Note: the PDK is modified. The flow below ran on ASAP7 with modified .lib files, in which the cells' delays, pin capacitances and power were randomly rescaled. The results are therefore not those of the original ASAP7. The other PDK files (.lef, .gds, wire RC) are unchanged.

==> src/rtl/alu_arbiter.sv <==
// alu_arbiter: round-robin sequencer sharing one combinational ALU between
// two requesters, with a registered response path.
//
// Ports:
//   clk_i, rst_ni              clock, async active-low reset
//   req0_*/req1_*              valid/ready request: op (3b), operands {A,B}
//   alu_en_o/ctl_o/ab_o        ALU drive, active only during ISSUE
//   alu_bc_i                   ALU result {B,C}
//   rsp_valid_o/rsp_ready_i    response handshake
//   rsp_id_o/rsp_c_o/rsp_b_o   response owner, result C, echoed B
//   busy_o                     high whenever not IDLE
//   op_cnt_o                   completed-response counter (wraps)

module alu_arbiter #(
    parameter int WIDTH = 8
) (
    input  logic               clk_i,
    input  logic               rst_ni,

    input  logic               req0_valid_i,
    output logic               req0_ready_o,
    input  logic [2:0]         req0_op_i,
    input  logic [2*WIDTH-1:0] req0_ab_i,

    input  logic               req1_valid_i,
    output logic               req1_ready_o,
    input  logic [2:0]         req1_op_i,
    input  logic [2*WIDTH-1:0] req1_ab_i,

    output logic               alu_en_o,
    output logic [2:0]         alu_ctl_o,
    output logic [2*WIDTH-1:0] alu_ab_o,
    input  logic [2*WIDTH-1:0] alu_bc_i,

    output logic               rsp_valid_o,
    input  logic               rsp_ready_i,
    output logic               rsp_id_o,
    output logic [WIDTH-1:0]   rsp_c_o,
    output logic [WIDTH-1:0]   rsp_b_o,

    output logic               busy_o,
    output logic [7:0]         op_cnt_o
);

    typedef enum logic [1:0] {
        IDLE  = 2'd0,
        ISSUE = 2'd1,
        RESP  = 2'd2
    } state_t;

    state_t             r_state;
    logic               r_last;
    logic               r_id;
    logic [2:0]         r_op;
    logic [2*WIDTH-1:0] r_ab;
    logic [WIDTH-1:0]   r_c;
    logic [WIDTH-1:0]   r_b;
    logic [7:0]         r_cnt;

    logic               w_idle;
    logic               w_issue;
    logic               w_resp;
    logic               w_grant0;
    logic               w_grant1;
    logic               w_ready0;
    logic               w_ready1;
    logic               w_accept;

    assign w_idle  = (r_state == IDLE);
    assign w_issue = (r_state == ISSUE);
    assign w_resp  = (r_state == RESP);

    // Contention goes to whoever was not served last; r_last resets
    // to 1 so requester 0 wins the first contest after reset.
    assign w_grant0 = req0_valid_i & (~req1_valid_i | r_last);
    assign w_grant1 = req1_valid_i & (~req0_valid_i | ~r_last);

    assign w_ready0 = w_idle & w_grant0;
    assign w_ready1 = w_idle & w_grant1;
    assign w_accept = w_ready0 | w_ready1;

    always_ff @(posedge clk_i or negedge rst_ni) begin
        if (!rst_ni) begin
            r_state <= IDLE;
            r_last  <= 1'b1;
            r_id    <= 1'b0;
            r_op    <= '0;
            r_ab    <= '0;
            r_c     <= '0;
            r_b     <= '0;
            r_cnt   <= '0;
        end else begin
            case (r_state)
                IDLE: begin
                    if (w_accept) begin
                        r_op    <= w_ready1 ? req1_op_i : req0_op_i;
                        r_ab    <= w_ready1 ? req1_ab_i : req0_ab_i;
                        r_id    <= w_ready1;
                        r_last  <= w_ready1;
                        r_state <= ISSUE;
                    end
                end
                ISSUE: begin
                    r_c     <= alu_bc_i[WIDTH-1:0];
                    r_b     <= alu_bc_i[2*WIDTH-1:WIDTH];
                    r_state <= RESP;
                end
                RESP: begin
                    if (rsp_ready_i) begin
                        r_cnt   <= r_cnt + 8'd1;
                        r_state <= IDLE;
                    end
                end
                default: r_state <= IDLE;
            endcase
        end
    end

    assign req0_ready_o = w_ready0;
    assign req1_ready_o = w_ready1;

    // The ALU bus is quiet outside ISSUE so the shared ALU sees no
    // stale operands while the response waits.
    assign alu_en_o  = w_issue;
    assign alu_ctl_o = w_issue ? r_op : 3'd0;
    assign alu_ab_o  = w_issue ? r_ab : '0;

    assign rsp_valid_o = w_resp;
    assign rsp_id_o    = r_id;
    assign rsp_c_o     = r_c;
    assign rsp_b_o     = r_b;

    assign busy_o   = ~w_idle;
    assign op_cnt_o = r_cnt;

    a_ready_excl: assert property (
        @(posedge clk_i) disable iff (!rst_ni)
        !(req0_ready_o && req1_ready_o)
    );

    a_issue_once: assert property (
        @(posedge clk_i) disable iff (!rst_ni)
        alu_en_o |=> !alu_en_o
    );

endmodule

==> config.mk <==
export PLATFORM = asap7
export DESIGN_NAME = alu_arbiter
export DESIGN_NICKNAME = d
export VERILOG_FILES = /design/src/rtl/alu_arbiter.sv
export SDC_FILE = /design/constraint.sdc
export NUM_CORES = 1
export LEC_CHECK = 0
export ABC_CLOCK_PERIOD_IN_PS = 520
export BUFFER_PORTS_ARGS = -buffer_cell BUFx2_ASAP7_75t_R
export CORE_UTILIZATION = 45
export CORNER = TC
export DETAILED_ROUTE_END_ITERATION = 16
export PLACE_DENSITY = 0.74
export SLEW_MARGIN = 20
export SYNTH_ARGS = -nofsm -noshare
export SYNTH_HDL_FRONTEND = slang
export SYNTH_SLANG_ARGS = --single-unit
export TC_NLDM_LIB_FILES = /design/modified/asap7sc7p5t_AO_RVT_TT_nldm_211120.lib /design/modified/asap7sc7p5t_INVBUF_RVT_TT_nldm_220122.lib /design/modified/asap7sc7p5t_OA_RVT_TT_nldm_211120.lib /design/modified/asap7sc7p5t_SIMPLE_RVT_TT_nldm_211120.lib /design/modified/asap7sc7p5t_SEQ_RVT_TT_nldm_220123.lib
==> constraint.sdc <==
# times in ps, capacitances in fF
create_clock -name clk_i -period 520 [get_ports clk_i]
set_input_delay 78 -clock clk_i [delete_from_list [all_inputs] [get_ports clk_i]]
set_output_delay 78 -clock clk_i [all_outputs]
set_load 2 [all_outputs]
==> asap7_excerpts/config.mk <==
# From asap7/config.mk (excerpt)
# The design's config.mk overrides what is set with ?=.
export DONT_USE_CELLS          = *x1p*_ASAP7* *xp*_ASAP7*
export DONT_USE_CELLS          += SDF* ICG*
export IO_PLACER_H             ?= M4
export IO_PLACER_V             ?= M5
export PLACE_DENSITY ?= 0.60
export MIN_ROUTING_LAYER       ?= M2
export MIN_CLK_ROUTING_LAYER   ?= M4
export MAX_ROUTING_LAYER       ?= M7
==> asap7_excerpts/tech.lef <==
# From asap7/lef/asap7_tech_1x_201209.lef (excerpt)
LAYER M2
  TYPE ROUTING ;
  DIRECTION HORIZONTAL ;
  WIDTH 0.018 ;
  PITCH 0.045 0.036 ;
END M2
LAYER M3
  TYPE ROUTING ;
  DIRECTION VERTICAL ;
  PITCH 0.036 ;
  WIDTH 0.018 ;
END M3
LAYER M4
  TYPE ROUTING ;
  DIRECTION HORIZONTAL ;
  PITCH 0.048 ;
  WIDTH 0.024 ;
END M4
LAYER M5
  TYPE ROUTING ;
  DIRECTION VERTICAL ;
  PITCH 0.048 ;
  WIDTH 0.024 ;
END M5
LAYER M6
  TYPE ROUTING ;
  DIRECTION HORIZONTAL ;
  PITCH 0.064 ;
  WIDTH 0.032 ;
END M6
LAYER M7
  TYPE ROUTING ;
  DIRECTION VERTICAL ;
  PITCH 0.064 ;
  WIDTH 0.032 ;
  TYPE ROUTING ;
  DIRECTION VERTICAL ;
END M7
# From asap7/lef/asap7sc7p5t_28_R_1x_220121a.lef (excerpt)
SITE asap7sc7p5t
  CLASS CORE ;
  SIZE 0.054 BY 0.270 ;
END asap7sc7p5t
==> asap7_excerpts/setRC.tcl <==
# From asap7/setRC.tcl (excerpt)
# Resistance in kohm and capacitance in fF, per um of wire. Final timing uses extracted values instead.
set_layer_rc -layer M2 -resistance 4.62311E-02 -capacitance 1.84542E-01
set_layer_rc -layer M3 -resistance 3.63251E-02 -capacitance 1.53955E-01
set_layer_rc -layer M4 -resistance 2.03083E-02 -capacitance 1.89434E-01
set_layer_rc -layer M5 -resistance 1.93005E-02 -capacitance 1.71593E-01
set_layer_rc -layer M6 -resistance 1.18619E-02 -capacitance 1.76146E-01
set_layer_rc -layer M7 -resistance 1.25311E-02 -capacitance 1.47030E-01
set_wire_rc -signal -resistance 3.23151E-02 -capacitance 1.73323E-01
set_wire_rc -clock -resistance 5.13971E-02 -capacitance 1.44549E-01
==> asap7_excerpts/modified/cells.lib <==
/* modified .lib: these are not the original PDK's values */
/* An excerpt, not the whole library; the values are the modified ones that the flow read. It holds,
   for a selection of cell families, the type with the most total area after synthesis of the first
   run. Some cells of the worst setup path after synthesis of the first run are included. Some of
   that path's arcs have their delay table, with only the index points near the path's slews and
   loads. The other tables are samples, cut to their first index points. Units and nominal
   conditions, the same in each file, are given once. Other cells, attributes and tables are
   omitted. */
/* /design/modified/asap7sc7p5t_AO_RVT_TT_nldm_211120.lib (modified) */
library (asap7sc7p5t_AO_RVT_TT_nldm_211120) {
  delay_model : table_lookup;
  capacitive_load_unit (1,ff);
  leakage_power_unit : "1pW";
  time_unit : "1ps";
  voltage_unit : "1V";
  input_threshold_pct_fall : 50;
  input_threshold_pct_rise : 50;
  nom_voltage : 0.7;
  output_threshold_pct_fall : 50;
  output_threshold_pct_rise : 50;
  slew_lower_threshold_pct_fall : 10;
  slew_lower_threshold_pct_rise : 10;
  slew_upper_threshold_pct_fall : 90;
  slew_upper_threshold_pct_rise : 90;
  lu_table_template (delay_template_7x7_x1) {
    variable_1 : input_net_transition;
    variable_2 : total_output_net_capacitance;
  }
  cell (AO21x1_ASAP7_75t_R) {
    area : 0.08748;
    leakage_power () {
      value : 191.706;
    }
    pin (Y) {
      direction : output;
      function : "(A1 * A2) + (B)";
      max_capacitance : 46.08;
      timing () {
        related_pin : "A1";
        timing_sense : positive_unate;
        timing_type : combinational;
        cell_rise (delay_template_7x7_x1) {
          index_1 ("5, 10");
          index_2 ("0.72, 1.44, 2.88");
          values ( \
            "15.3139, 18.3197, 23.7814", \
            "16.3315, 19.3358, 24.7925" \
          );
        }
      }
    }
    pin (A1) {
      direction : input;
      capacitance : 0.4337;
    }
    pin (A2) {
      direction : input;
      capacitance : 0.444616;
    }
    pin (B) {
      direction : input;
      capacitance : 0.445175;
    }
  }
}
/* /design/modified/asap7sc7p5t_INVBUF_RVT_TT_nldm_220122.lib (modified) */
library (asap7sc7p5t_INVBUF_RVT_TT_nldm_211120) {
  lu_table_template (delay_template_7x7_x1) {
    variable_1 : input_net_transition;
    variable_2 : total_output_net_capacitance;
  }
  cell (BUFx2_ASAP7_75t_R) {
    area : 0.0729;
    leakage_power () {
      value : 236.017;
    }
    pin (Y) {
      direction : output;
      function : "A";
      max_capacitance : 92.16;
      timing () {
        related_pin : "A";
        timing_sense : positive_unate;
        timing_type : combinational;
        cell_rise (delay_template_7x7_x1) {
          index_1 ("20, 40, 80");
          index_2 ("1.44, 2.88, 5.76, 11.52");
          values ( \
            "23.7622, 27.3011, 33.7426, 46.0527", \
            "29.5631, 33.2128, 39.7215, 52.0843", \
            "37.4238, 41.1822, 47.7381, 60.1673" \
          );
        }
      }
    }
    pin (A) {
      direction : input;
      capacitance : 0.406052;
    }
  }
  cell (INVx1_ASAP7_75t_R) {
    area : 0.04374;
    leakage_power () {
      value : 58.321;
    }
    pin (Y) {
      direction : output;
      function : "!A";
      max_capacitance : 46.08;
      timing () {
        related_pin : "A";
        timing_sense : negative_unate;
        timing_type : combinational;
        cell_rise (delay_template_7x7_x1) {
          index_1 ("10, 20, 40, 80");
          index_2 ("1.44, 2.88, 5.76");
          values ( \
            "14.2876, 21.2949, 35.3477", \
            "18.7804, 26.0325, 39.9227", \
            "25.4593, 34.7304, 49.1531", \
            "34.5917, 47.6511, 66.8131" \
          );
        }
      }
    }
    pin (A) {
      direction : input;
      capacitance : 0.576533;
    }
  }
}
/* /design/modified/asap7sc7p5t_OA_RVT_TT_nldm_211120.lib (modified) */
library (asap7sc7p5t_OA_RVT_TT_nldm_211120) {
  lu_table_template (delay_template_7x7_x1) {
    variable_1 : input_net_transition;
    variable_2 : total_output_net_capacitance;
  }
  cell (OA211x2_ASAP7_75t_R) {
    area : 0.11664;
    leakage_power () {
      value : 218.655;
    }
    pin (Y) {
      direction : output;
      function : "(A1 * B * C) + (A2 * B * C)";
      max_capacitance : 92.16;
      timing () {
        related_pin : "A1";
        timing_sense : positive_unate;
        timing_type : combinational;
        cell_rise (delay_template_7x7_x1) {
          index_1 ("5, 10, 20");
          index_2 ("1.44, 2.88, 5.76");
          values ( \
            "21.0999, 24.4578, 30.0642", \
            "22.23, 25.5921, 31.1919", \
            "24.7124, 28.0624, 33.6456" \
          );
        }
      }
    }
    pin (A1) {
      direction : input;
      capacitance : 0.385593;
    }
    pin (A2) {
      direction : input;
      capacitance : 0.408357;
    }
    pin (B) {
      direction : input;
      capacitance : 0.311111;
    }
    pin (C) {
      direction : input;
      capacitance : 0.319519;
    }
  }
}
/* /design/modified/asap7sc7p5t_SIMPLE_RVT_TT_nldm_211120.lib (modified) */
library (asap7sc7p5t_SIMPLE_RVT_TT_nldm_211120) {
  lu_table_template (delay_template_7x7_x1) {
    variable_1 : input_net_transition;
    variable_2 : total_output_net_capacitance;
  }
  power_lut_template (power_template_7x7_x1) {
    variable_1 : input_transition_time;
    variable_2 : total_output_net_capacitance;
  }
  cell (AND3x1_ASAP7_75t_R) {
    area : 0.08748;
    leakage_power () {
      value : 215.626;
    }
    pin (Y) {
      direction : output;
      function : "(A * B * C)";
      max_capacitance : 46.08;
      timing () {
        related_pin : "C";
        timing_sense : positive_unate;
        timing_type : combinational;
        cell_rise (delay_template_7x7_x1) {
          index_1 ("20, 40, 80");
          index_2 ("1.44, 2.88");
          values ( \
            "25.6007, 31.1439", \
            "28.1751, 33.8015", \
            "32.0664, 37.7974" \
          );
        }
      }
      internal_power () {
        related_pin : "C";
        rise_power (power_template_7x7_x1) {
          index_1 ("5, 10, 20");
          index_2 ("0.72, 1.44");
          values ( \
            "0.129802, 0.135464", \
            "0.125534, 0.130937", \
            "0.119241, 0.124143" \
          );
        }
      }
    }
    pin (A) {
      direction : input;
      capacitance : 0.501292;
    }
    pin (B) {
      direction : input;
      capacitance : 0.470063;
    }
    pin (C) {
      direction : input;
      capacitance : 0.469446;
    }
  }
  cell (NAND2x1_ASAP7_75t_R) {
    area : 0.08748;
    leakage_power () {
      value : 146.889;
    }
    pin (Y) {
      direction : output;
      function : "(!A) + (!B)";
      max_capacitance : 46.08;
      timing () {
        related_pin : "A";
        timing_sense : negative_unate;
        timing_type : combinational;
        cell_rise (delay_template_7x7_x1) {
          index_1 ("5, 10");
          index_2 ("0.72, 1.44, 2.88");
          values ( \
            "11.311, 14.542, 20.8439", \
            "13.1808, 16.5179, 22.7987" \
          );
        }
      }
    }
    pin (A) {
      direction : input;
      capacitance : 0.940674;
    }
    pin (B) {
      direction : input;
      capacitance : 0.940814;
    }
  }
  cell (NOR2x1_ASAP7_75t_R) {
    area : 0.08748;
    leakage_power () {
      value : 111.605;
    }
    pin (Y) {
      direction : output;
      function : "(!A * !B)";
      max_capacitance : 46.08;
      timing () {
        related_pin : "A";
        timing_sense : negative_unate;
        timing_type : combinational;
        cell_rise (delay_template_7x7_x1) {
          index_1 ("5, 10, 20");
          index_2 ("0.72, 1.44");
          values ( \
            "8.16661, 10.6354", \
            "9.48967, 11.9779", \
            "11.5903, 14.3591" \
          );
        }
      }
    }
    pin (A) {
      direction : input;
      capacitance : 0.710966;
    }
    pin (B) {
      direction : input;
      capacitance : 0.722198;
    }
  }
  cell (OR3x1_ASAP7_75t_R) {
    area : 0.08748;
    leakage_power () {
      value : 162.998;
    }
    pin (Y) {
      direction : output;
      function : "(A) + (B) + (C)";
      max_capacitance : 46.08;
      timing () {
        related_pin : "A";
        timing_sense : positive_unate;
        timing_type : combinational;
        cell_rise (delay_template_7x7_x1) {
          index_1 ("5, 10");
          index_2 ("0.72, 1.44");
          values ( \
            "10.6438, 13.092", \
            "11.9843, 14.4279" \
          );
        }
      }
      internal_power () {
        related_pin : "C";
        rise_power (power_template_7x7_x1) {
          index_1 ("5, 10, 20");
          index_2 ("0.72, 1.44, 2.88");
          values ( \
            "0.0830746, 0.0865504, 0.0895492", \
            "0.0800116, 0.0834228, 0.0869658", \
            "0.0768235, 0.0794908, 0.0824058" \
          );
        }
      }
    }
    pin (A) {
      direction : input;
      capacitance : 0.550103;
    }
    pin (B) {
      direction : input;
      capacitance : 0.514348;
    }
    pin (C) {
      direction : input;
      capacitance : 0.514614;
    }
  }
  cell (TIEHIx1_ASAP7_75t_R) {
    area : 0.04374;
    leakage_power () {
      value : 1.11358;
    }
    pin (H) {
      direction : output;
      function : "1";
    }
  }
  cell (XNOR2x2_ASAP7_75t_R) {
    area : 0.16038;
    leakage_power () {
      value : 418.67;
    }
    pin (Y) {
      direction : output;
      function : "(A * B) + (!A * !B)";
      max_capacitance : 92.16;
      timing () {
        related_pin : "A";
        timing_sense : positive_unate;
        timing_type : combinational;
        when : "B";
        cell_rise (delay_template_7x7_x1) {
          index_1 ("5, 10");
          index_2 ("1.44, 2.88");
          values ( \
            "16.5346, 19.3251", \
            "17.4064, 20.1965" \
          );
        }
      }
    }
    pin (A) {
      direction : input;
      capacitance : 0.885116;
    }
    pin (B) {
      direction : input;
      capacitance : 0.855717;
    }
  }
}
/* /design/modified/asap7sc7p5t_SEQ_RVT_TT_nldm_220123.lib (modified) */
library (asap7sc7p5t_SEQ_RVT_TT_nldm_220123) {
  lu_table_template (delay_template_7x7) {
    variable_1 : input_net_transition;
    variable_2 : total_output_net_capacitance;
  }
  power_lut_template (passive_power_template_7x1) {
    variable_1 : input_transition_time;
  }
  cell (DFFASRHQNx1_ASAP7_75t_R) {
    area : 0.37908;
    leakage_power () {
      value : 585.767;
    }
    pin (QN) {
      direction : output;
      function : "IQN";
      max_capacitance : 46.08;
      timing () {
        related_pin : "CLK";
        timing_sense : non_unate;
        timing_type : rising_edge;
        cell_fall (delay_template_7x7) {
          index_1 ("5, 10");
          index_2 ("0.72, 1.44, 2.88");
          values ( \
            "42.3762, 47.0877, 54.445", \
            "43.7625, 48.4849, 55.8458" \
          );
        }
      }
    }
    pin (CLK) {
      direction : input;
      capacitance : 0.351803;
      internal_power () {
        when : "(!D * !RESETN * !SETN * !QN)";
        rise_power (passive_power_template_7x1) {
          index_1 ("5, 10");
          values ( \
            "0.240313, 0.237697" \
          );
        }
      }
    }
    pin (D) {
      direction : input;
      capacitance : 0.426876;
    }
    pin (RESETN) {
      direction : input;
      capacitance : 0.56224;
    }
    pin (SETN) {
      direction : input;
      capacitance : 0.820382;
    }
    ff (IQN,IQNN) {
      clear : "!SETN";
      clocked_on : "CLK";
      next_state : "!D";
      preset : "!RESETN";
    }
  }
}
# results with the modified .lib
Yosys cells after proc, flatten, opt, wreduce, memory -nomap -nowiden. Cells that the tools add are included.

Div/mod/pow operators: 0. Equal/unequal tests: 4. $mul: 0. $lt $le $gt $ge: 0. Bitwise gates (word level): 11. $add $sub $neg: 1. Shifts and indexed selects: 0. Reductions and logical operators: 4. Multiplexer cells: 7.

Operator list (number): 2-to-1 mux 16 bit (2); adder 8 x 1 -> 8 bit (second input constant) (1); 2-to-1 mux 3 bit (2); one-hot mux 2 bit (3 select lines) (1); AND reduction 2 bit (3); AND 1 bit (4); 2-to-1 mux 2 bit (2); != test 2 x 1 -> 1 bit (second input constant) (2); inverter 1 bit (4); OR 1 bit (3); equality test 2 x 1 -> 1 bit (second input constant) (1); equality test 2 bit (second input constant) (1); zero test 2 bit (1).

Bits in latches: 0. Input port bits: 59. Logic and storage cells: 35. Memories kept: 0. Memory bits (writable): 0. Bits in read-only memories: 0. Bits in registers: 47. Output and inout bits: 49.

Depth between registers and ports, before layout. Gate-level depths: netlist of the first run.

Word-level depth: 7. Gate-level depth with buffers: 7. Gate-level depth less buffers: 5.

Worst setup path before layout of the first run. No wires, ideal clock.

Path type: register -> output. From: register r_state[0]. To: output port alu_ab_o[0]. Buffers on the path: 2. Data required time: 442.0 ps. Slack: 276.3 ps. Cell stages (with the launch flop): 5. Arrival: 165.7 ps. Cell sequence: DFFASRHQNx1 > INVx1 > BUFx2 > BUFx2 > AND3x1.

Cells in the longest elaborated chain, start to end: 2.

RTL lines: start: declaration (line 51) `state_t r_state;`; start signal: assignment (line 84) `r_state <= IDLE;`; start signal: assignment (line 100) `r_state <= ISSUE;`; start signal: assignment (line 106) `r_state <= RESP;`; equality test 2 x 1 -> 1 bit (line 70) `assign w_issue = (r_state == ISSUE);`; 2-to-1 mux 16 bit (line 126) `assign alu_ab_o = w_issue ? r_ab : '0;`; end: declaration (line 32) `output logic [2*WIDTH-1:0] alu_ab_o,`.

Every way passes these cells.

Final worst setup path of the first run.
From: register r_state[1]. To: output port alu_en_o.

Cells in the longest elaborated chain, start to end: 1.

RTL lines: equality test 2 x 1 -> 1 bit (line 70); end: declaration (line 30) `output logic alu_en_o,`.

Every way passes these cells.

The excerpt's cells in the synthesized netlist of the first run.
Cells by type: DFFASRHQNx1 (number 47, total area 17.817 sq um); OR3x1 (number 41, total area 3.587 sq um); AND3x1 (number 36, total area 3.149 sq um); INVx1 (number 52, total area 2.274 sq um); OA211x2 (number 19, total area 2.216 sq um); BUFx2 (number 23, total area 1.677 sq um); AO21x1 (number 18, total area 1.575 sq um); XNOR2x2 (number 7, total area 1.123 sq um); NAND2x1 (number 2, total area 0.175 sq um); NOR2x1 (number 2, total area 0.175 sq um); TIEHIx1 (number 1, total area 0.044 sq um); types not in the excerpt (10) (number 27, total area 2.799 sq um); all cells (number 275, total area 36.610 sq um).

Worst setup path after synthesis of the first run, arc by arc. No wires, ideal clock.

Path type: register -> output. Launch clock arrival: 0.0 ps.

Arc by arc: DFFASRHQNx1 (arc CLK -> QN, edge in and out rise -> fall, input slew 0.0 ps, output load 1.87 fF, arc delay 47.9 ps, arrival at the output 47.9 ps); INVx1 (arc A -> Y, edge in and out fall -> rise, input slew 25.0 ps, output load 1.77 fF, arc delay 22.2 ps, arrival at the output 70.2 ps); BUFx2 (arc A -> Y, edge in and out rise -> rise, input slew 26.8 ps, output load 4.79 fF, arc delay 33.6 ps, arrival at the output 103.8 ps); BUFx2 (arc A -> Y, edge in and out rise -> rise, input slew 26.8 ps, output load 4.70 fF, arc delay 33.4 ps, arrival at the output 137.1 ps); AND3x1 (arc C -> Y, edge in and out rise -> rise, input slew 26.4 ps, output load 2.00 fF, arc delay 28.6 ps, arrival at the output 165.7 ps).

Arrival: 165.7 ps. Data required time: 442.0 ps. Slack: 276.3 ps.

# results with the modified .lib
==> results of run 1 <==
-- per-stage QoR --
stage	instance area, µm²	instances	util, %	worst slack (ps)
6_report	45.96	466	57.54	110.2
5_1_grt	45.96	466	57.54	90.64
4_1_cts	45.96	466	57.54	110.1
3_5_place_dp	45.45	459	56.90	135.2
3_3_place_gp	45.45	459	56.90	140.7
2_1_floorplan	38.62	321	-	276.3
-- layout make-up --
| cell class | instances | area (µm²) | area share (%) |
|---|---|---|---|
| clock buffer | 6 | 0.4374 | 0.9518 |
| multi-input combinational | 137 | 13.31 | 28.97 |
| sequential | 47 | 17.82 | 38.77 |
| tie | 47 | 2.056 | 4.473 |
| tap | 66 | 1.925 | 4.188 |
| timing repair buffer | 110 | 8.063 | 17.54 |
| clock inverter | 1 | 0.07290 | 0.1586 |
| inverter | 52 | 2.274 | 4.949 |
-- flip-flops by register name, indices dropped and copies added (netlist names) --
name and cells:
r_ab 16, op_cnt_o 8, rsp_b_o 8, rsp_c_o 8, r_op 3, r_state 2, r_last 1, rsp_id_o 1
-- synthesized netlist by cell type, types with 2 or more instances --
cell type    count  area share (%)
DFFASRHQNx1     47              49
OR5x1            2            0.64
NOR2x1           2            0.48
BUFx6f           3             1.2
OR3x1           41             9.8
XNOR2x2          7             3.1
AND3x1          36             8.6
OAI21x1          3            0.96
OA211x2         19             6.1
NAND2x1          2            0.48
BUFx2           23             4.6
INVx1           52             6.2
AO21x1          18             4.3
OR2x2            2            0.48
BUFx3           12             2.9
-- logic make-up after synthesis --
| family | after synthesis | synth area share, % |
|---|---|---|
| AND/OR/NAND/NOR | 88 | 21.39 |
| buffers and inverters | 90 | 14.85 |
| AO/OA/AOI/OAI | 42 | 11.91 |
| other | 1 | 0.1195 |
| XOR/XNOR | 7 | 3.067 |
| flip-flops | 47 | 48.67 |
-- layer usage --
| layer | up-vias | share of wire [%] |
|---|---|---|
| M6 | 0 | 0 |
| M5 | 0 | 4.6 |
| M2 | 1488 | 35 |
| M1 | 1081 | - |
| M7 | - | 0 |
| M3 | 228 | 45 |
| M4 | 48 | 15 |
-- worst reg2reg max path: stages (launching register included) --
cell	delay, ps
DFFASRHQNx1	117
AND2x4	37
OAI21x1	57
INVx1	136
OA211x2	44
-- worst paths after layout --
kind	from	to	slack (ps)
setup / recovery	r_state[1]	alu_en_o	110
hold / removal	alu_bc_i[12]	rsp_b_o[4]	50
setup reg to reg	r_state[1]	r_ab[1]	115
hold reg to reg	rsp_c_o[7]	rsp_c_o[7]	58
max in group asynchronous	rst_ni	r_last	396
min in group asynchronous	rst_ni	op_cnt_o[3]	59
-- power by group through the flow --
stage	logic, mW	registers (mW)	clock network (mW)
after floorplan	0.318	0.191	0
after global placement	0.343	0.200	0
final	0.346	0.197	0.0426
after global routing	0.362	0.200	0.0457
after CTS	0.347	0.197	0.0433
after detailed placement	0.346	0.201	0
==> flow_summary.toml, run 1 <==
[status]
status = "complete, no violations"

[sta]
fmaxAchievable_mhz = 2440
skew_ps = 5.106
setup_viol = 0
fin_setup_tns_ps = 0
period_minus_slack_ps = 409.8
tightest_slew_ps = 187.6
slew-limit-headroom_pct = 41.37
hold_viol = 0
fin_crit_sh_pct = 78.82
slew_viol_final = 0
rsz0062_at_grt = "false"
holdWs_ps = 49.77

[routing]
wl_m3_um = 335
drt_wl_total_um = 747
detail_route.wl_per_cell_um = 1.603
drt_iter0_markers = 48
via_count = 2845
wl_m2_um = 263
firstDrtPassIters = 3
routed_via_density = 6.105
wl_m4_um = 114
drc = 0
ant_nets = 0

[layout]
final_cell_mix = "113 x BUFx2, 52 x INVx1, 47 x DFFASRHQNx1, 47 x TIEHIx1, 41 x OR3x1"
fillers = 429
drive_gt1_share_pct = 37.00
area_growth_pct = 25.53
final_nets = 459
layout_commonest_cell = "BUFx2"
antenna_cells = 0

[worst_setup_path]
end_kind = "primary output"
crit_family = "flip-flops"
cp_max_fo = 30
critPathMaxStageDelay_ps = 112
critPathBufInv = 2
path_depth = 3
crit_path_top_delay_cell = "DFFASRHQNx1"
r2r_cells = 4
cp_cell_sequence = "NAND2x1, INVx1, BUFx2"
critPathLaunchType = "flop"
required_ps = 442
worst_ep_arrival_time_ps = 332
worstSetupPathType = "reg2out"

[pwr]
powerDensity_nw_per_um2 = 12730
p_comb_share_pct = 59.1
swShare_pct = 34.69
p_sw_mw = 0.2029
ir_worst_vdd_mv = 3.109
clockPowerShare_pct = 7.3
internal-power_mw = 0.3819
power_mw = 0.5848
p_leak_nw = 52.41
power_frac_seq_pct = 33.6

[cts]
htree_levels = 2
clock_latency_ps = 54
cts_setup_buffers = 0
numCtsBuffers = 5
cts_hold_buf = 0
cts_tree = "built"
clkTransAtPathRegs_ps = 36
post_cts_resize_count = 0
root_buffer = "BUFx2"
cts_sinks = 47
clk_path_buf_depth = 2

[flow_run]
drv_cap = 0

[yosys]
ys.flop_type = "DFFASRHQNx1"
ys_seq_elements = 47
syn_area_um2 = 36.61
async_flop_share_pct = 100.0
synth_seq_area_share_pct = 48.67
synth_cells = 275
syn-mean-instance-area_um2 = 0.1331
ys_warn_count = 1
synth.distinct_cells = 21

[global_route]
grt_overflow = 0
use_m3_pct = 14.47
grt_pass1_wl_um = 1218
globalRoutem2Util_pct = 15.72
grt_max_degree = 48
gr-usage-m4_pct = 4.205
grt_pass1_vias = 2763
top_usage_layer = "M2"
grt_usage_pct = 7.468

[die]
die_w_um = 11.02
row_count = 33
die_area_um2 = 121.4
design.portCount = 108
initial_core_util_pct = 45.84
core_region_area_um2 = 79.87
die_y_um = 11.02

[worst_hold_path]
hold_class = "in2reg"
hold_depth = 3

[placement]
io_buffers = 107
dp_hpwl_um = 565.6
routabilityCongestion = 0.5053
No activity file was read; power rests on OpenSTA's default activity.
==> run 2, diff against run 1 <==
--- a/config.mk
+++ b/config.mk
@@ -5,7 +5,7 @@
 export SDC_FILE = /design/constraint.sdc
 export NUM_CORES = 1
 export LEC_CHECK = 0
-export ABC_CLOCK_PERIOD_IN_PS = 520
+export ABC_CLOCK_PERIOD_IN_PS = 400
 export BUFFER_PORTS_ARGS = -buffer_cell BUFx2_ASAP7_75t_R
 export CORE_UTILIZATION = 45
 export CORNER = TC
==> constraint.sdc (replaced) <==
# times in ps, capacitances in fF
create_clock -name clk_i -period 400 [get_ports clk_i]
set_input_delay 60 -clock clk_i [delete_from_list [all_inputs] [get_ports clk_i]]
set_output_delay 60 -clock clk_i [all_outputs]
set_load 2 [all_outputs]
# results with the modified .lib
==> run 2 against run 1 <==
Net effect:
- global-route usage increased by 0.095 points
- first-iteration DRC count increased by 54%
- core utilization increased by 0.20 points
- sequential share of layout area decreased by 0.13 points
- largest cell class unchanged
- design area increased by 0.35%
- critical path depth increased by 1
- clock-buffer cell count unchanged
- non-clock buffer count increased by 1
==> flow_summary.toml, run 2 (synthesis results as in run 1) <==
[status]
status = "complete, no violations"

[worst_setup_path]
cp_max_fo = 17
worstSetupPathType = "reg2out"
worst_ep_arrival_time_ps = 306
cp_cell_sequence = "INVx1, NAND2x1, INVx1, BUFx2"
crit_top_cell = "INVx1"
critPathMaxStageDelay_ps = 69
end_kind = "primary output"
crit_path_top_delay_cell = "NAND2x1"
critPathLaunchType = "flop"
required_ps = 340

[routing]
drt_iter0_markers = 74
drc = 0
routed_via_density = 6.079
firstDrtPassIters = 4
detail_route.wl_per_cell_um = 1.603
ant_nets = 0
via_count = 2845
drt_wl_total_um = 750

[global_route]
top_usage_layer = "M2"
grt_pass1_wl_um = 1215
grt_overflow = 0
grt_pass1_vias = 2705
grt_usage_pct = 7.563
gr-usage-m4_pct = 4.468
grt_max_degree = 48
use_m3_pct = 14.80
globalRoutem2Util_pct = 15.74

[die]
core_region_area_um2 = 79.87
die_w_um = 11.02
initial_core_util_pct = 45.84
die_area_um2 = 121.4
die_y_um = 11.02
row_count = 33
design.portCount = 108

[cts]
clkTransAtPathRegs_ps = 38
clk_path_buf_depth = 2
cts_hold_buf = 0
htree_levels = 2
cts_sinks = 47
root_buffer = "BUFx2"
post_cts_resize_count = 0
cts_setup_buffers = 0
cts_tree = "built"
numCtsBuffers = 5
clock_latency_ps = 55

[pwr]
internal-power_mw = 0.4989
ir_worst_vdd_mv = 3.251
p_sw_mw = 0.2656
clockPowerShare_pct = 7.7
power_frac_seq_pct = 32.7
p_comb_share_pct = 59.6
powerDensity_nw_per_um2 = 16580
swShare_pct = 34.74
p_leak_nw = 52.70

[layout]
area_growth_pct = 25.97
area.sequential_um2 = 17.82
finalNonFillerCells = 468
largest-register = "r_ab"
design_area_um2 = 46.12
final_nets = 460
drive_gt1_share_pct = 37.31
layout_commonest_cell = "BUFx2"
final_cell_mix = "113 x BUFx2, 52 x INVx1, 47 x DFFASRHQNx1, 47 x TIEHIx1, 41 x OR3x1"
fillers = 487
antenna_cells = 0
largest_reg_flops = 16
multi_input_area_um2 = 13.31

[placement]
io_buffers = 107
dp_hpwl_um = 561
place_inst = 460
routabilityCongestion = 0.5172
place_area_um2 = 45.53

[sta]
fin_setup_tns_ps = 0
setup_viol = 0
fmaxAchievable_mhz = 2729
slew-limit-headroom_pct = 43.53
fin_crit_sh_pct = 91.59
tightest_slew_ps = 180.7
holdWs_ps = 31.56
slew_viol_final = 0
skew_ps = 5.300
rsz0062_at_grt = "false"
period_minus_slack_ps = 366.4
hold_viol = 0

[flow_run]
drv_cap = 0

[worst_hold_path]
hold_class = "in2reg"
run 2: changes by cell type in the layout (fill, tap and decap cells not counted), sizes merged:
cell and delta:
INV +1, BUF +1
run 2: cell type report:
class	count	area share, %
clock buffer	6	0.9485
inverter	52	4.932
timing repair buffer	111	17.67
multi-input combinational	137	28.86
tie	47	4.458
clock inverter	2	0.3162
tap	66	4.173
sequential	47	38.63
run 2: per-stage QoR:
| stage | util [%] | power (mW) | worst slack [ps] |
|---|---|---|---|
| floorplan | - | 0.6609 | 174.3 |
| global placement | 57.01 | 0.7088 | 106.1 |
| detailed placement | 57.01 | 0.7131 | 94.25 |
| CTS | 57.74 | 0.7706 | 28.96 |
| global route | 57.74 | 0.7965 | 14.94 |
| finish | 57.74 | 0.7646 | 33.62 |
run 2: layer usage:
metal	routed length (µm)	share of wire, %
M5	33	4.4
M3	344	46
M6	0	0
M2	275	37
M4	97	13
M7	0	0
run 2: power by group through the flow:
stage          logic (mW)  registers [mW]  clock network (mW)
2_1_floorplan       0.413           0.248                   0
3_3_place_gp        0.455           0.254                   0
3_5_place_dp        0.458           0.255                   0
4_1_cts             0.459           0.251              0.0608
5_1_grt             0.478           0.254              0.0645
6_report            0.456           0.250              0.0586
run 2: worst paths after layout:
path                       cells past startpoint     endpoint         start  slack, ps
min reg2reg                                    2   rsp_c_o[4]    rsp_c_o[4]         59
max in group asynchronous                      1       r_last        rst_ni        292
min                                            3   rsp_b_o[4]  alu_bc_i[12]         32
max                                            4     alu_en_o    r_state[0]         34
min in group asynchronous                      1  op_cnt_o[4]        rst_ni         41
max reg2reg                                    6     r_ab[14]    r_state[1]        105
run 2: critical path, delay by kind of cell, from the launching register on:
family	cells	cell delay, ps
AND/OR/NAND/NOR	1	69
flip-flops	1	58
buffers and inverters	3	122
==> run 3, diff against run 2 <==
==> constraint.sdc (replaced) <==
# times in ps, capacitances in fF
create_clock -name clk_i -period 400 [get_ports clk_i]
set_input_delay 100 -clock clk_i [delete_from_list [all_inputs] [get_ports clk_i]]
set_output_delay 100 -clock clk_i [all_outputs]
set_load 2 [all_outputs]
# results with the modified .lib
==> run 3 against run 2 <==
Net effect:
- sequential power is essentially flat
- critical path type unchanged
- critical endpoint is now alu_ab_o[15]
- highest routed layer unchanged
- design area rose by 0.51%
- fmax grew 1.6%
- wire length decreased by 2.3%
==> flow_summary.toml, run 3 (synthesis results as in run 1) <==
[routing]
drt_iter0_markers = 49
ant_nets = 0
detail_route.wl_per_cell_um = 1.560
drc = 0
firstDrtPassIters = 4
via_count = 2813
routed_via_density = 5.985
drt_wl_total_um = 733

[sta]
tightest_slew_ps = 135.5
fmaxAchievable_mhz = 2774
slew-limit-headroom_pct = 57.66
hold_viol = 0
slew_viol_final = 0
rsz0062_at_grt = "false"
setup_viol = 0
fin_setup_tns_ps = 0
fin_crit_sh_pct = 90.14
skew_ps = 5.981
period_minus_slack_ps = 360.6

[pwr]
power_mw = 0.7674
swShare_pct = 34.70
ir_worst_vdd_mv = 3.655
p_comb_share_pct = 59.7
internal-power_mw = 0.5010
p_leak_nw = 53.24
clockPowerShare_pct = 7.7
power_frac_seq_pct = 32.6
p_sw_mw = 0.2663
powerDensity_nw_per_um2 = 16560

[worst_setup_path]
critPathMaxStageDelay_ps = 92
critPathLaunchType = "flop"
critPathBufInv = 2
cp_cell_sequence = "BUFx3, AND3x1, BUFx2"
crit_path_top_delay_cell = "DFFASRHQNx1"
required_ps = 300
cp_max_fo = 26
worst_ep_arrival_time_ps = 261
crit_family = "flip-flops"
worstSetupPathType = "reg2out"
end_kind = "primary output"

[layout]
final_cell_mix = "113 x BUFx2, 52 x INVx1, 47 x DFFASRHQNx1, 47 x TIEHIx1, 41 x OR3x1"
drive_gt1_share_pct = 37.87
fillers = 485
largest-register = "r_ab"
largest_reg_flops = 16
final_nets = 462
area_growth_pct = 26.60
layout_commonest_cell = "BUFx2"
antenna_cells = 0

[global_route]
grt_pass1_vias = 2587
grt_max_degree = 39
gr-usage-m4_pct = 4.172
top_usage_layer = "M2"
use_m3_pct = 13.59
globalRoutem2Util_pct = 16.00
grt_pass1_wl_um = 1169
grt_usage_pct = 7.329
grt_overflow = 0

[die]
die_y_um = 11.02
core_region_area_um2 = 79.87
die_area_um2 = 121.4
design.portCount = 108
die_w_um = 11.02
row_count = 33
initial_core_util_pct = 45.84

[placement]
routabilityCongestion = 0.5288
io_buffers = 107
dp_hpwl_um = 563.4

[cts]
numCtsBuffers = 5
root_buffer = "BUFx2"
cts_setup_buffers = 0
htree_levels = 2
cts_sinks = 47
clk_path_buf_depth = 2
cts_tree = "built"
clkTransAtPathRegs_ps = 40
clock_latency_ps = 55

[worst_hold_path]
hold_class = "in2async"

[flow_run]
drv_cap = 0

[status]
status = "complete, no violations"
## run 3: cell count changes in the layout (fill, tap and decap cells not counted), sizes merged
cell  delta
BUF      +2
## run 3: cell type report
| cell class | instances | area [µm²] | area share [%] |
|---|---|---|---|
| Clock inverter | 2 | 0.1458 | 0.3146 |
| Sequential cell | 47 | 17.82 | 38.44 |
| Clock buffer | 6 | 0.4374 | 0.9437 |
| Tap cell | 66 | 1.925 | 4.152 |
| Timing Repair Buffer | 113 | 8.325 | 17.96 |
| Multi-Input combinational cell | 137 | 13.37 | 28.85 |
| Inverter | 52 | 2.274 | 4.907 |
| Tie cell | 47 | 2.056 | 4.435 |
## run 3: timing repair
item,4_1_cts,5_1_grt
endpoints found under the setup margin,0,1
resized for setup,0,1
hold buffers,0,0
## run 3: metrics by stage
stage	instances	util (%)	area, µm²	setup WS [ps]	hold slack, ps
6_report	470	58.03	46.35	39.45	58.66
5_1_grt	470	58.03	46.35	22.76	59.05
4_1_cts	470	57.96	46.29	11.68	58.71
3_5_place_dp	462	57.23	45.71	78.30	60.48
3_3_place_gp	462	57.23	45.71	84.21	60.11
2_1_floorplan	321	-	38.62	120.6	59.79
## run 3: path summary, 6_finish.rpt
| check | from | endpoint | slack [ps] | depth (start not counted) |
|---|---|---|---|---|
| worst max-delay path | r_state[1] | alu_ab_o[15] | 39 | 3 |
| worst min-delay path | rst_ni | op_cnt_o[3] | 59 | 1 |
| worst max register to register | r_state[1] | op_cnt_o[7] | 126 | 4 |
| worst min register to register | rsp_c_o[7] | rsp_c_o[7] | 59 | 2 |
| max in group asynchronous | rst_ni | r_ab[1] | 252 | 2 |
| min in group clk_i | rsp_c_o[7] | rsp_c_o[7] | 59 | 2 |
## run 3: power by group through the flow
stage	Sequential (mW)	Combinational (mW)	Clock [mW]
floorplan	0.248	0.413	0
global placement	0.254	0.456	0
detailed placement	0.255	0.458	0
CTS	0.251	0.460	0.0598
global route	0.254	0.480	0.0640
finish	0.250	0.458	0.0588
## run 3: layer usage
layer / part of all wire [%] / up-vias / routed length, µm
M1: - / 1088 / -
M2: 36 / 1467 / 266
M3: 44 / 212 / 323
M4: 15 / 46 / 107
M5: 4.9 / 0 / 36
M6: 0 / 0 / 0
M7: 0 / - / 0
